==> src/rtl/noc_test_sink.sv <==
// Receive-side NoC traffic checker: parses ejected flits into packets, checks dest/framing/length/payload, keeps stats.
// Latency: outputs registered one cycle after the accepting edge; flit_ready is combinational (~sink_stall, low in reset).
module noc_test_sink #(
    parameter logic [2:0] X_ID  = 3'd0,
    parameter logic [2:0] Y_ID  = 3'd0,
    parameter int         CNT_W = 16
) (
    input  logic             noc_clk,
    input  logic             noc_rst,
    input  logic             flit_valid,
    output logic             flit_ready,
    input  logic [31:0]      flit_data,
    input  logic             sink_stall,
    input  logic             clr_stats,
    output logic             pkt_done,
    output logic [CNT_W-1:0] pkt_cnt,
    output logic [CNT_W-1:0] flit_cnt,
    output logic [CNT_W-1:0] err_cnt,
    output logic [3:0]       err_flags,
    output logic [5:0]       last_src
);

    typedef enum logic {
        S_IDLE = 1'b0,
        S_BODY = 1'b1
    } state_t;

    localparam logic [1:0] T_BODY   = 2'b00;
    localparam logic [1:0] T_HEAD   = 2'b01;
    localparam logic [1:0] T_TAIL   = 2'b10;
    localparam logic [1:0] T_SINGLE = 2'b11;

    state_t           state_q, state_d;
    logic [9:0]       cur_seq_q, cur_seq_d;
    logic [7:0]       cur_len_q, cur_len_d;
    logic [19:0]      cur_idx_q, cur_idx_d;
    logic [5:0]       cur_src_q, cur_src_d;
    logic [CNT_W-1:0] pkt_cnt_q, flit_cnt_q, err_cnt_q;
    logic [3:0]       err_flags_q;
    logic [5:0]       last_src_q, last_src_d;
    logic             pkt_done_q;

    logic       xfer;
    logic [1:0] ftype;
    logic       is_head, is_single, is_body, is_tail;
    logic       complete;
    logic       e_dst, e_frm, e_len, e_pay;
    logic [3:0] flit_err;

    assign flit_ready = ~sink_stall & ~noc_rst;
    assign xfer       = flit_valid & flit_ready;
    assign ftype      = flit_data[31:30];
    assign is_head    = (ftype == T_HEAD);
    assign is_single  = (ftype == T_SINGLE);
    assign is_body    = (ftype == T_BODY);
    assign is_tail    = (ftype == T_TAIL);
    assign flit_err   = {e_pay, e_len, e_frm, e_dst};

    function automatic logic [CNT_W-1:0] sat_inc(input logic [CNT_W-1:0] v);
        if (&v) begin
            return v;
        end
        return v + {{(CNT_W-1){1'b0}}, 1'b1};
    endfunction

    always_comb begin
        state_d    = state_q;
        cur_seq_d  = cur_seq_q;
        cur_len_d  = cur_len_q;
        cur_idx_d  = cur_idx_q;
        cur_src_d  = cur_src_q;
        last_src_d = last_src_q;
        complete   = 1'b0;
        e_dst      = 1'b0;
        e_frm      = 1'b0;
        e_len      = 1'b0;
        e_pay      = 1'b0;
        if (xfer) begin
            if (is_head || is_single) begin
                // A head mid-packet abandons the old packet and resynchronises on the new one.
                e_frm = (state_q == S_BODY);
                e_dst = (flit_data[29:24] != {X_ID, Y_ID});
                if (is_single) begin
                    complete   = 1'b1;
                    last_src_d = flit_data[23:18];
                    e_len      = (flit_data[17:10] != 8'd0);
                    state_d    = S_IDLE;
                end else if (flit_data[17:10] != 8'd0) begin
                    cur_seq_d = flit_data[9:0];
                    cur_len_d = flit_data[17:10];
                    cur_idx_d = 20'd1;
                    cur_src_d = flit_data[23:18];
                    state_d   = S_BODY;
                end else begin
                    // A head announcing no following flits can never be closed: flag and drop it.
                    e_len   = 1'b1;
                    state_d = S_IDLE;
                end
            end else if (state_q == S_IDLE) begin
                e_frm = 1'b1;
            end else begin
                e_pay = (flit_data[29:20] != cur_seq_q) || (flit_data[19:0] != cur_idx_q);
                if (is_tail) begin
                    e_len      = (cur_idx_q != {12'd0, cur_len_q});
                    complete   = 1'b1;
                    last_src_d = cur_src_q;
                    state_d    = S_IDLE;
                end else if (is_body) begin
                    e_len     = (cur_idx_q == {12'd0, cur_len_q});
                    cur_idx_d = cur_idx_q + 20'd1;
                end
            end
        end
    end

    always_ff @(posedge noc_clk or posedge noc_rst) begin
        if (noc_rst) begin
            state_q     <= S_IDLE;
            cur_seq_q   <= '0;
            cur_len_q   <= '0;
            cur_idx_q   <= '0;
            cur_src_q   <= '0;
            pkt_cnt_q   <= '0;
            flit_cnt_q  <= '0;
            err_cnt_q   <= '0;
            err_flags_q <= '0;
            last_src_q  <= '0;
            pkt_done_q  <= 1'b0;
        end else begin
            state_q    <= state_d;
            cur_seq_q  <= cur_seq_d;
            cur_len_q  <= cur_len_d;
            cur_idx_q  <= cur_idx_d;
            cur_src_q  <= cur_src_d;
            last_src_q <= last_src_d;
            pkt_done_q <= complete;
            // Clear takes priority over any same-cycle transfer statistics.
            if (clr_stats) begin
                pkt_cnt_q   <= '0;
                flit_cnt_q  <= '0;
                err_cnt_q   <= '0;
                err_flags_q <= '0;
            end else begin
                if (xfer) begin
                    flit_cnt_q <= sat_inc(flit_cnt_q);
                end
                if (complete) begin
                    pkt_cnt_q <= sat_inc(pkt_cnt_q);
                end
                if (|flit_err) begin
                    err_cnt_q   <= sat_inc(err_cnt_q);
                    err_flags_q <= err_flags_q | flit_err;
                end
            end
        end
    end

    assign pkt_done  = pkt_done_q;
    assign pkt_cnt   = pkt_cnt_q;
    assign flit_cnt  = flit_cnt_q;
    assign err_cnt   = err_cnt_q;
    assign err_flags = err_flags_q;
    assign last_src  = last_src_q;

endmodule

==> config.mk <==
export PLATFORM = ihp-sg13g2
export DESIGN_NAME = noc_test_sink
export DESIGN_NICKNAME = d
export VERILOG_FILES = /design/src/rtl/noc_test_sink.sv
export SDC_FILE = /design/constraint.sdc
export NUM_CORES = 1
export LEC_CHECK = 0
export BUFFER_PORTS_ARGS = -buffer_cell sg13g2_buf_2
export CAP_MARGIN = 20
export CORE_ASPECT_RATIO = 0.75
export CORE_UTILIZATION = 49
export CTS_CLUSTER_DIAMETER = 200
export DETAILED_ROUTE_END_ITERATION = 7
export MAX_ROUTING_LAYER = Metal4
export PLACE_DENSITY = 0.83
export SLEW_MARGIN = 30
export SYNTH_ARGS = -nofsm -noshare
export SYNTH_HDL_FRONTEND = slang
export SYNTH_SLANG_ARGS = --single-unit
==> constraint.sdc <==
create_clock -name noc_clk -period 3.1 [get_ports noc_clk]
set_input_delay 0.31 -clock noc_clk [delete_from_list [all_inputs] [get_ports noc_clk]]
set_output_delay 0.31 -clock noc_clk [all_outputs]
set_load 0.01 [all_outputs]
==> results of run 1 <==
-- through the flow --
| step | hold WS, ps | cell area, µm² | std cells |
|---|---|---|---|
| after CTS | 182 | 11600 | 687 |
| after floorplan | 287 | 9890 | 557 |
| after global routing | 180 | 11600 | 687 |
| final | 199 | 11600 | 687 |
| after detailed placement | 276 | 10800 | 662 |
| after global placement | 271 | 10800 | 662 |
-- power by group through the flow --
stage,sequential (mW),combinational [mW],clock [mW]
global route,2.09,0.329,1.24
finish,2.08,0.300,1.17
detailed placement,2.09,0.297,0
CTS,2.08,0.300,1.19
floorplan,2.08,0.205,0
global placement,2.09,0.289,0
-- cell families (layout without fill, tap and decap cells) --
logic type      count (synthesis)  count (layout)  synth area share [%]
xor+xnor                       86              86                  12.6
buf+inv                        55             185                  4.03
compound gates                 38              38                  3.85
flops                         104             104                  51.5
mux                            29              29                  5.32
simple gates                  245             245                  22.7
-- worst min-delay path by stage --
stage                start      endpoint  slack [ps]  cells after the start
6_report         clr_stats  err_flags[0]         200                      2
5_1_grt          clr_stats  err_flags[0]         180                      2
4_1_cts          clr_stats  err_flags[0]         180                      2
3_5_place_dp   last_src[1]   last_src[1]         280                      2
3_3_place_gp   last_src[1]   last_src[1]         270                      2
2_1_floorplan  last_src[3]   last_src[3]         290                      2
-- Yosys cell counts --
cell type | number | area (µm²)
nand2b_1 | 3 | 27.2
inv_1 | 24 | 131
and2_1 | 13 | 118
xor2_1 | 63 | 914
a21o_1 | 6 | 76.2
nor2_1 | 73 | 530
a21oi_1 | 20 | 181
nand3b_1 | 5 | 63.5
buf_2 | 7 | 63.5
buf_4 | 2 | 29.0
nor2b_1 | 14 | 127
a21oi_2 | 1 | 14.5
nand4_1 | 15 | 163
and4_1 | 11 | 160
or4_1 | 7 | 102
nor2_2 | 1 | 10.9
a22oi_1 | 2 | 21.7
xnor2_1 | 23 | 334
o21ai_1 | 8 | 72.6
buf_1 | 21 | 152
nand2_1 | 36 | 261
nor4_2 | 2 | 43.5
nor3_1 | 13 | 118
mux2_1 | 29 | 526
and3_1 | 6 | 76.2
nand3_1 | 29 | 263
dfrbpq_1 | 104 | 5090
or2_1 | 2 | 18.1
nor4_1 | 15 | 163
buf_8 | 1 | 23.6
a221oi_1 | 1 | 14.5
-- metal layers --
metal,vias up,track usage [%],wire length (µm)
Metal3,127,12.7,8140
Metal5,-,-,0
Metal2,1977,22.0,10200
Metal1,2211,-,-
Metal4,0,0.247,881
-- sequential cells by signal (all words and copies together), names as in the netlist --
signal     count
flit_cnt      16
cur_src_q      6
cur_len_q      8
cur_idx_q     20
pkt_done       1
cur_seq_q     10
err_cnt       16
last_src       6
state_q        1
err_flags      4
pkt_cnt       16
-- cell type report --
| type | instances | share of cell area [%] |
|---|---|---|
| Inverter | 24 | 1.13 |
| Clock buffer | 17 | 6.47 |
| Clock inverter | 8 | 0.376 |
| Multi-Input combinational cell | 398 | 38.0 |
| Sequential cell | 104 | 44.0 |
| Timing Repair Buffer | 136 | 10.0 |
==> flow_summary.yaml, run 1 <==
run_status:
  status: "finished with violations"
  violations: "fanout limit"
critical_path:
  crit_arrival_ps: 2150
  r2r_start: "cur_idx_q[4]"
  crit_path_start: "cur_idx_q[4]"
  crit_cells: 8
  critPathLaunchType: "register"
  r2r_end: "err_cnt[13]"
  cp_slowest_cell: "nand4_1"
  cp.required_ps: 3280
  path_class: "register to register"
  path_buf_inv: 1
  critPathTopFamily: "simple AND/OR/NAND/NOR gates"
  crit_path_cell_trace: "xor2_1, nor4_1, nand3_1, a221oi_1, nand4_1, buf_1, nand4_1, mux2_1"
  slowest_delay_ps: 380
  end_kind: "register"
  r2r_setup_slack_ps: 1130
  cp-endpoint: "err_cnt[13]"
  worst_r2r_path_depth: 8
  cp_max_fo: 7
  crit_top_cell: "nand4_1"
route:
  vias: 4315
  wirelength_mm: 19.2
  vias_per_cell: 6.28
  drc_errors: 0
  drt_iter0_drc: 190
  wl_per_cell_um: 28.0
  final_antenna_net_count: 0
  first_pass_iters: 4
global_route:
  antenna_found_initial: 0
  grt_overflow: 0
  grt_max_degree: 17
  track_usage_pct: 11.8
  grt_pass1_vias: 4494
  grt_first_pass_wirelength_mm: 30.8
die:
  coreArea_um2: 19800
  die-area_um2: 31500
  die_w_um: 199
  start_util_pct: 50.0
  nWellTaps: 0
  ios: 97
  fp.dieH_um: 158
  placementRows: 32
finish:
  final_common_cell: "dfrbpq_1"
  fillers: 995
  finish.utilization_pct: 58.5
  fin_nets: 718
  final_cell_mix: "dfrbpq_1, buf_2, nor2_1"
  drive_gt1_share_pct: 17.2
  n_antenna_cell: 0
  area_growth_pct: 17.1
  seq_area_um2: 5090
  multi_input_area_um2: 4400
power_and_ir_drop:
  report.power.total_mw: 3.55
  peakVddDrop_v: 0.00561
  p_int_mw: 2.93
  combPwrFrac_pct: 8.4
  pwr-share-seq_pct: 58.5
  clkPwrFrac_pct: 33.1
  switching_share_pct: 17.3
  powerDensity_nw_per_um2: 306
  power_switching_mw: 0.616
  p_leak_nw: 589
sta:
  worst_pin_slew_ps: 351
  fin_setup_tns_ps: 0
  fin_crit_ps: 1970
  drv_fanout: 1
  clock.fmax_mhz: 509
  fin_ws_ps: 1130
  post-route-period-util_pct: 63.4
  setup_viol_count_final: 0
  hold_viol: 0
  max-slew-margin-rel_pct: 86.0
  rsz0062_at_grt: "no"
  skew_ps: 8.04
  finalMaxSlewViolations: 0
synth:
  synth_seq_cells: 104
  syn-num-nets: 594
  ys_warn_count: 1
  yosysSeqAreaShare_pct: 51.5
  postSynthCellCount: 557
  syn-cell-area_um2: 9890
  ys_types: 31
  syn_avg_cell_area_um2: 17.8
clock_tree:
  clock-sinks: 104
  cts_made_buffers: 17
  cts_tree: "built"
  clkLatencyLatePin_ps: 300
  max-clock-path-buffers: 2
  postCtsSetupRepairBufs: 0
  htreeDepth: 4
  path_clk_slew_ps: 30
  cts.repair.resized: 0
  cts-root-buf: "buf_8"
  cts_hold_buf: 0
placement:
  place_congestion: 0.666
  io_buffers: 96
  place_hpwl_mm: 15.3
  pre_cts_slack_ps: 995
hold_path:
  hold_class: "input port to register"
job:
  maxCapViolCount: 0
Note: power is estimated with default switching activity, not from simulation.
==> inputs of run 2 (changes only) <==
--- a/config.mk
+++ b/config.mk
@@ -5,6 +5,7 @@
 export SDC_FILE = /design/constraint.sdc
 export NUM_CORES = 1
 export LEC_CHECK = 0
+export ABC_AREA = 1
 export BUFFER_PORTS_ARGS = -buffer_cell sg13g2_buf_2
 export CAP_MARGIN = 20
 export CORE_ASPECT_RATIO = 0.75
==> constraint.sdc (replaced) <==
create_clock -name noc_clk -period 2 [get_ports noc_clk]
set_input_delay 0.2 -clock noc_clk [delete_from_list [all_inputs] [get_ports noc_clk]]
set_output_delay 0.2 -clock noc_clk [all_outputs]
set_load 0.01 [all_outputs]
==> flow_summary.yaml, run 2 <==
run_status:
  status: "finished with violations"
  violations: "fanout limit"
route:
  wl_per_cell_um: 24.3
  final_antenna_net_count: 0
  first_pass_iters: 4
  drc_errors: 0
  wirelength_mm: 20.7
  drt_iter0_drc: 330
  vias_per_cell: 5.90
  vias: 5018
clock_tree:
  clock-sinks: 104
  cts_hold_buf: 0
  cts-root-buf: "buf_8"
  path_clk_slew_ps: 30
  cts_tree: "built"
  htreeDepth: 4
  max-clock-path-buffers: 2
  clkLatencyLatePin_ps: 300
  cts_made_buffers: 17
finish:
  fin_nets: 881
  largest_reg_flops: 20
  post-route-cell-area_um2: 12100
  final_common_cell: "buf_2"
  seq_area_um2: 5100
  finish.utilization_pct: 60.1
  final_cell_mix: "buf_2, dfrbpq_1, inv_1"
  multi_input_area_um2: 4330
  fillers: 1082
  n_antenna_cell: 0
  regMostFlops: "cur_idx_q"
  final_cells: 850
  area_growth_pct: 18.6
  drive_gt1_share_pct: 18.7
die:
  die_w_um: 201
  nWellTaps: 0
  fp.dieH_um: 160
  coreArea_um2: 20100
  ios: 97
  start_util_pct: 50.6
  die-area_um2: 32200
  placementRows: 32
sta:
  setup_viol_count_final: 0
  worst_pin_slew_ps: 271
  max-slew-margin-rel_pct: 89.2
  fin_ws_ps: 146
  fin_setup_tns_ps: 0
  holdWs_ps: 78.7
  rsz0062_at_grt: "no"
  drv_fanout: 1
  skew_ps: 6.09
  clock.fmax_mhz: 540
  finalMaxSlewViolations: 0
  hold_viol: 0
  fin_crit_ps: 1850
  post-route-period-util_pct: 92.7
hold_path:
  hold_class: "input port to register"
  holdPathEnd: "cur_seq_q[1]"
  holdPathStages: 3
  min_from: "flit_data[1]"
global_route:
  track_usage_pct: 11.9
  grt_max_degree: 17
  grt_pass1_vias: 5069
  antenna_found_initial: 0
  grt_overflow: 0
  grt_first_pass_wirelength_mm: 32.3
critical_path:
  cp_max_fo: 7
  worst_r2r_path_depth: 14
  r2r_setup_slack_ps: 150
  r2r_start: "pkt_cnt[0]"
  critPathLaunchType: "register"
  path_class: "register to register"
  r2r_end: "pkt_cnt[11]"
  crit_arrival_ps: 2030
  cp.required_ps: 2180
  end_kind: "register"
synth:
  synthFlopType: "dfrbpq_1"
  yosys-top-cells-count: "dfrbpq_1, nand2_1, nor2_1"
  postSynthCellCount: 693
  ys_types: 32
  ys_warn_count: 1
  ys_top_cells_by_area: "dfrbpq_1, nand2_1, nor2_1"
  syn-cell-area_um2: 10200
  yosysMostFrequentCell: "dfrbpq_1"
  yosysTopAreaCell: "dfrbpq_1"
  yosysSeqAreaShare_pct: 50.1
  syn-num-nets: 730
  synth_seq_cells: 104
  syn_avg_cell_area_um2: 14.7
  synth_top_area_share_pct: 50.1
power_and_ir_drop:
  peakVddDrop_v: 0.00650
  report.power.total_mw: 5.51
  p_leak_nw: 565
  powerDensity_nw_per_um2: 457
job:
  maxCapViolCount: 0
placement:
  pre_cts_slack_ps: 119
  place_area_um2: 11200
  place_congestion: 0.628
  place_inst: 812
  place_hpwl_mm: 16.4
  io_buffers: 96
run 2: changes by cell type after synthesis, moves of 11 or more:
cell     delta
nand2_2    +14
and4_1     -11
nand2_1    +60
inv_1      +66
and2_1     -12
mux2_1     -18
a21oi_1    +32
xor2_1     -51
xnor2_1    -15
o21ai_1    +50
nor2_1     +19
nor3_1     +19
run 2: timing repair:
action / in CTS / in global routing
setup endpoints to repair: 0 / 21
gates resized for setup: 0 / 5
setup buffers: 0 / 13
run 2: routing by layer:
metal | wire length [µm] | vias up | track usage (%) | share of wire (%)
Metal5 | 0 | - | - | 0
Metal4 | 756 | 0 | 0.244 | 3.7
Metal3 | 9770 | 120 | 14.8 | 47
Metal2 | 10100 | 2250 | 19.9 | 49
Metal1 | - | 2648 | - | -
run 2: final cells by class:
class,instances,area share (%)
multi-input combinational,472,35.9
timing repair buffer,159,11.2
inverter,90,4.08
sequential,104,42.2
clock buffer,17,6.21
clock inverter,8,0.361
run 2: logic make-up after synthesis:
logic type	synth area share [%]
compound gates	11.6
mux	1.96
xor+xnor	2.85
buf+inv	7.33
flops	50.1
simple gates	26.1
run 2: power by group:
part	switching, mW	total, mW	internal (mW)
Combinational	0.274	0.491	0.217
Clock	0.606	1.81	1.21
Sequential	0.109	3.21	3.10
run 2: worst max-delay path by stage:
stage / from / to / slack (ps) / cells after the start
after detailed placement: pkt_cnt[0] / pkt_cnt[6] / 120 / 14
after global routing: pkt_cnt[0] / pkt_cnt[11] / 20 / 14
after CTS: pkt_cnt[0] / pkt_cnt[6] / 60 / 14
after floorplan: err_cnt[0] / err_cnt[0] / 420 / 14
after global placement: pkt_cnt[0] / pkt_cnt[6] / 280 / 14
final: pkt_cnt[0] / pkt_cnt[11] / 150 / 14
run 2: worst max-delay path, cell delays in order, from the launching register on:
cell and delay [ps]:
dfrbpq_1 220, nand3_1 170, nor2_2 130, nand3_1 140, nor2_2 90, nand3_1 140
nor2b_2 110, nand2_2 90, nor3_2 100, nand2_2 120, nand2_2 90, buf_1 150
nand2_2 80, nand3_1 50, nand2_1 50
==> inputs of run 3 (changes only) <==
--- a/config.mk
+++ b/config.mk
@@ -13,7 +13,7 @@
 export CTS_CLUSTER_DIAMETER = 200
 export DETAILED_ROUTE_END_ITERATION = 7
 export MAX_ROUTING_LAYER = Metal4
-export PLACE_DENSITY = 0.83
+export PLACE_DENSITY = 0.72
 export SLEW_MARGIN = 30
 export SYNTH_ARGS = -nofsm -noshare
 export SYNTH_HDL_FRONTEND = slang
==> flow_summary.yaml, run 3 (synthesis results as in run 2) <==
die:
  start_util_pct: 50.6
  die-area_um2: 32200
  fp.dieH_um: 160
  coreArea_um2: 20100
  placementRows: 32
  die_w_um: 201
  nWellTaps: 0
  ios: 97
route:
  final_antenna_net_count: 0
  drt_iter0_drc: 258
  vias: 5204
  vias_per_cell: 6.13
  wl_per_cell_um: 25.2
  wirelength_mm: 21.4
  first_pass_iters: 5
  drc_errors: 0
power_and_ir_drop:
  peakVddDrop_v: 0.00953
  combPwrFrac_pct: 8.8
  power_switching_mw: 1.01
  powerDensity_nw_per_um2: 458
  p_leak_nw: 564
  switching_share_pct: 18.2
  clkPwrFrac_pct: 33.1
  report.power.total_mw: 5.53
  p_int_mw: 4.52
  pwr-share-seq_pct: 58.1
clock_tree:
  max-clock-path-buffers: 2
  cts_tree: "built"
  path_clk_slew_ps: 30
  clock-sinks: 104
  clkLatencyLatePin_ps: 300
  htreeDepth: 4
  cts-root-buf: "buf_8"
  cts_hold_buf: 0
  cts_made_buffers: 17
critical_path:
  crit_arrival_ps: 2170
  cp_max_fo: 5
  cp.required_ps: 2180
  end_kind: "register"
  r2r_end: "pkt_cnt[8]"
  worst_r2r_path_depth: 18
  critPathLaunchType: "register"
  cp-endpoint: "pkt_cnt[8]"
  r2r_setup_slack_ps: 10
  crit_path_start: "pkt_cnt[0]"
  r2r_start: "pkt_cnt[0]"
  path_class: "register to register"
run_status:
  violations: "fanout limit"
  status: "finished with violations"
finish:
  fin_nets: 880
  final_common_cell: "dfrbpq_1"
  finish.utilization_pct: 60.1
  drive_gt1_share_pct: 18.4
  n_antenna_cell: 0
  largest_reg_flops: 20
  final_cell_mix: "dfrbpq_1, buf_2, inv_1"
  post-route-cell-area_um2: 12100
  regMostFlops: "cur_idx_q"
  area_growth_pct: 18.7
sta:
  fin_crit_ps: 1990
  setup_viol_count_final: 0
  max-slew-margin-rel_pct: 88.8
  hold_viol: 0
  clock.fmax_mhz: 503
  drv_fanout: 1
  post-route-period-util_pct: 99.4
  fin_ws_ps: 11.2
  holdWs_ps: 94.2
  finalMaxSlewViolations: 0
  worst_pin_slew_ps: 281
  skew_ps: 6.36
global_route:
  grt_pass1_vias: 5229
  grt_overflow: 0
  track_usage_pct: 12.2
  grt_first_pass_wirelength_mm: 33.4
  grt_max_degree: 17
  antenna_found_initial: 0
placement:
  place_hpwl_mm: 16.8
  io_buffers: 96
  place_congestion: 0.625
  place_area_um2: 11200
  pre_cts_slack_ps: 101
job:
  maxCapViolCount: 0
hold_path:
  min_from: "flit_data[18]"
  hold_class: "input port to register"
run 3: changes by cell type in the layout (fill, tap and decap cells not counted), sizes merged:
cell,delta
buf,-1
run 3: worst min path at each step:
stage | to | slack (ps) | depth (start not counted)
final | cur_src_q[0] | 90 | 3
after global routing | cur_seq_q[1] | 70 | 3
after CTS | cur_seq_q[1] | 60 | 3
after detailed placement | err_flags[3] | 290 | 2
after global placement | err_cnt[7] | 290 | 2
after floorplan | cur_src_q[0] | 280 | 2
run 3: area by class of cell:
cell class / count / area (µm²)
multi-input combinational: 472 / 4330
clock inverter: 8 / 43.5
fill: 1096 / 8010
inverter: 90 / 492
sequential: 104 / 5090
timing repair buffer: 158 / 1360
clock buffer: 17 / 749
run 3: metal layers:
layer / track usage (%) / vias to the layer above / wire length [µm]
Metal5: - / - / 0
Metal4: 0.285 / 0 / 948
Metal3: 14.8 / 151 / 9800
Metal2: 20.8 / 2406 / 10600
Metal1: - / 2647 / -
run 3: what timing repair did:
| action | in CTS | in global routing |
|---|---|---|
| setup endpoints to repair | 0 | 18 |
| setup buffers | 0 | 14 |
| resized for setup | 0 | 6 |
run 3: critical path: stages, from the launching register on:
cell	delay [ps]
dfrbpq_1	220
nand3_1	150
nor2_2	110
nand3_1	170
nor2_2	100
nand3_1	170
buf_1	110
buf_1	70
buf_1	60
buf_1	60
buf_1	70
buf_1	70
buf_1	70
buf_1	70
buf_1	70
buf_1	70
buf_1	70
o21ai_1	120
a21oi_2	40
run 3: per-stage QoR:
step | setup TNS [ps] | instances
finish | 0 | 849
global route | -773 | 849
CTS | 0 | 835
detailed placement | 0 | 810
global placement | 0 | 810
floorplan | 0 | 693
run 3: power groups by stage:
stage	combinational [mW]	sequential [mW]	clock [mW]
6_report	0.487	3.21	1.83
2_1_floorplan	0.332	3.19	0
3_5_place_dp	0.481	3.24	0
5_1_grt	0.551	3.23	1.94
3_3_place_gp	0.469	3.23	0
4_1_cts	0.486	3.21	1.86
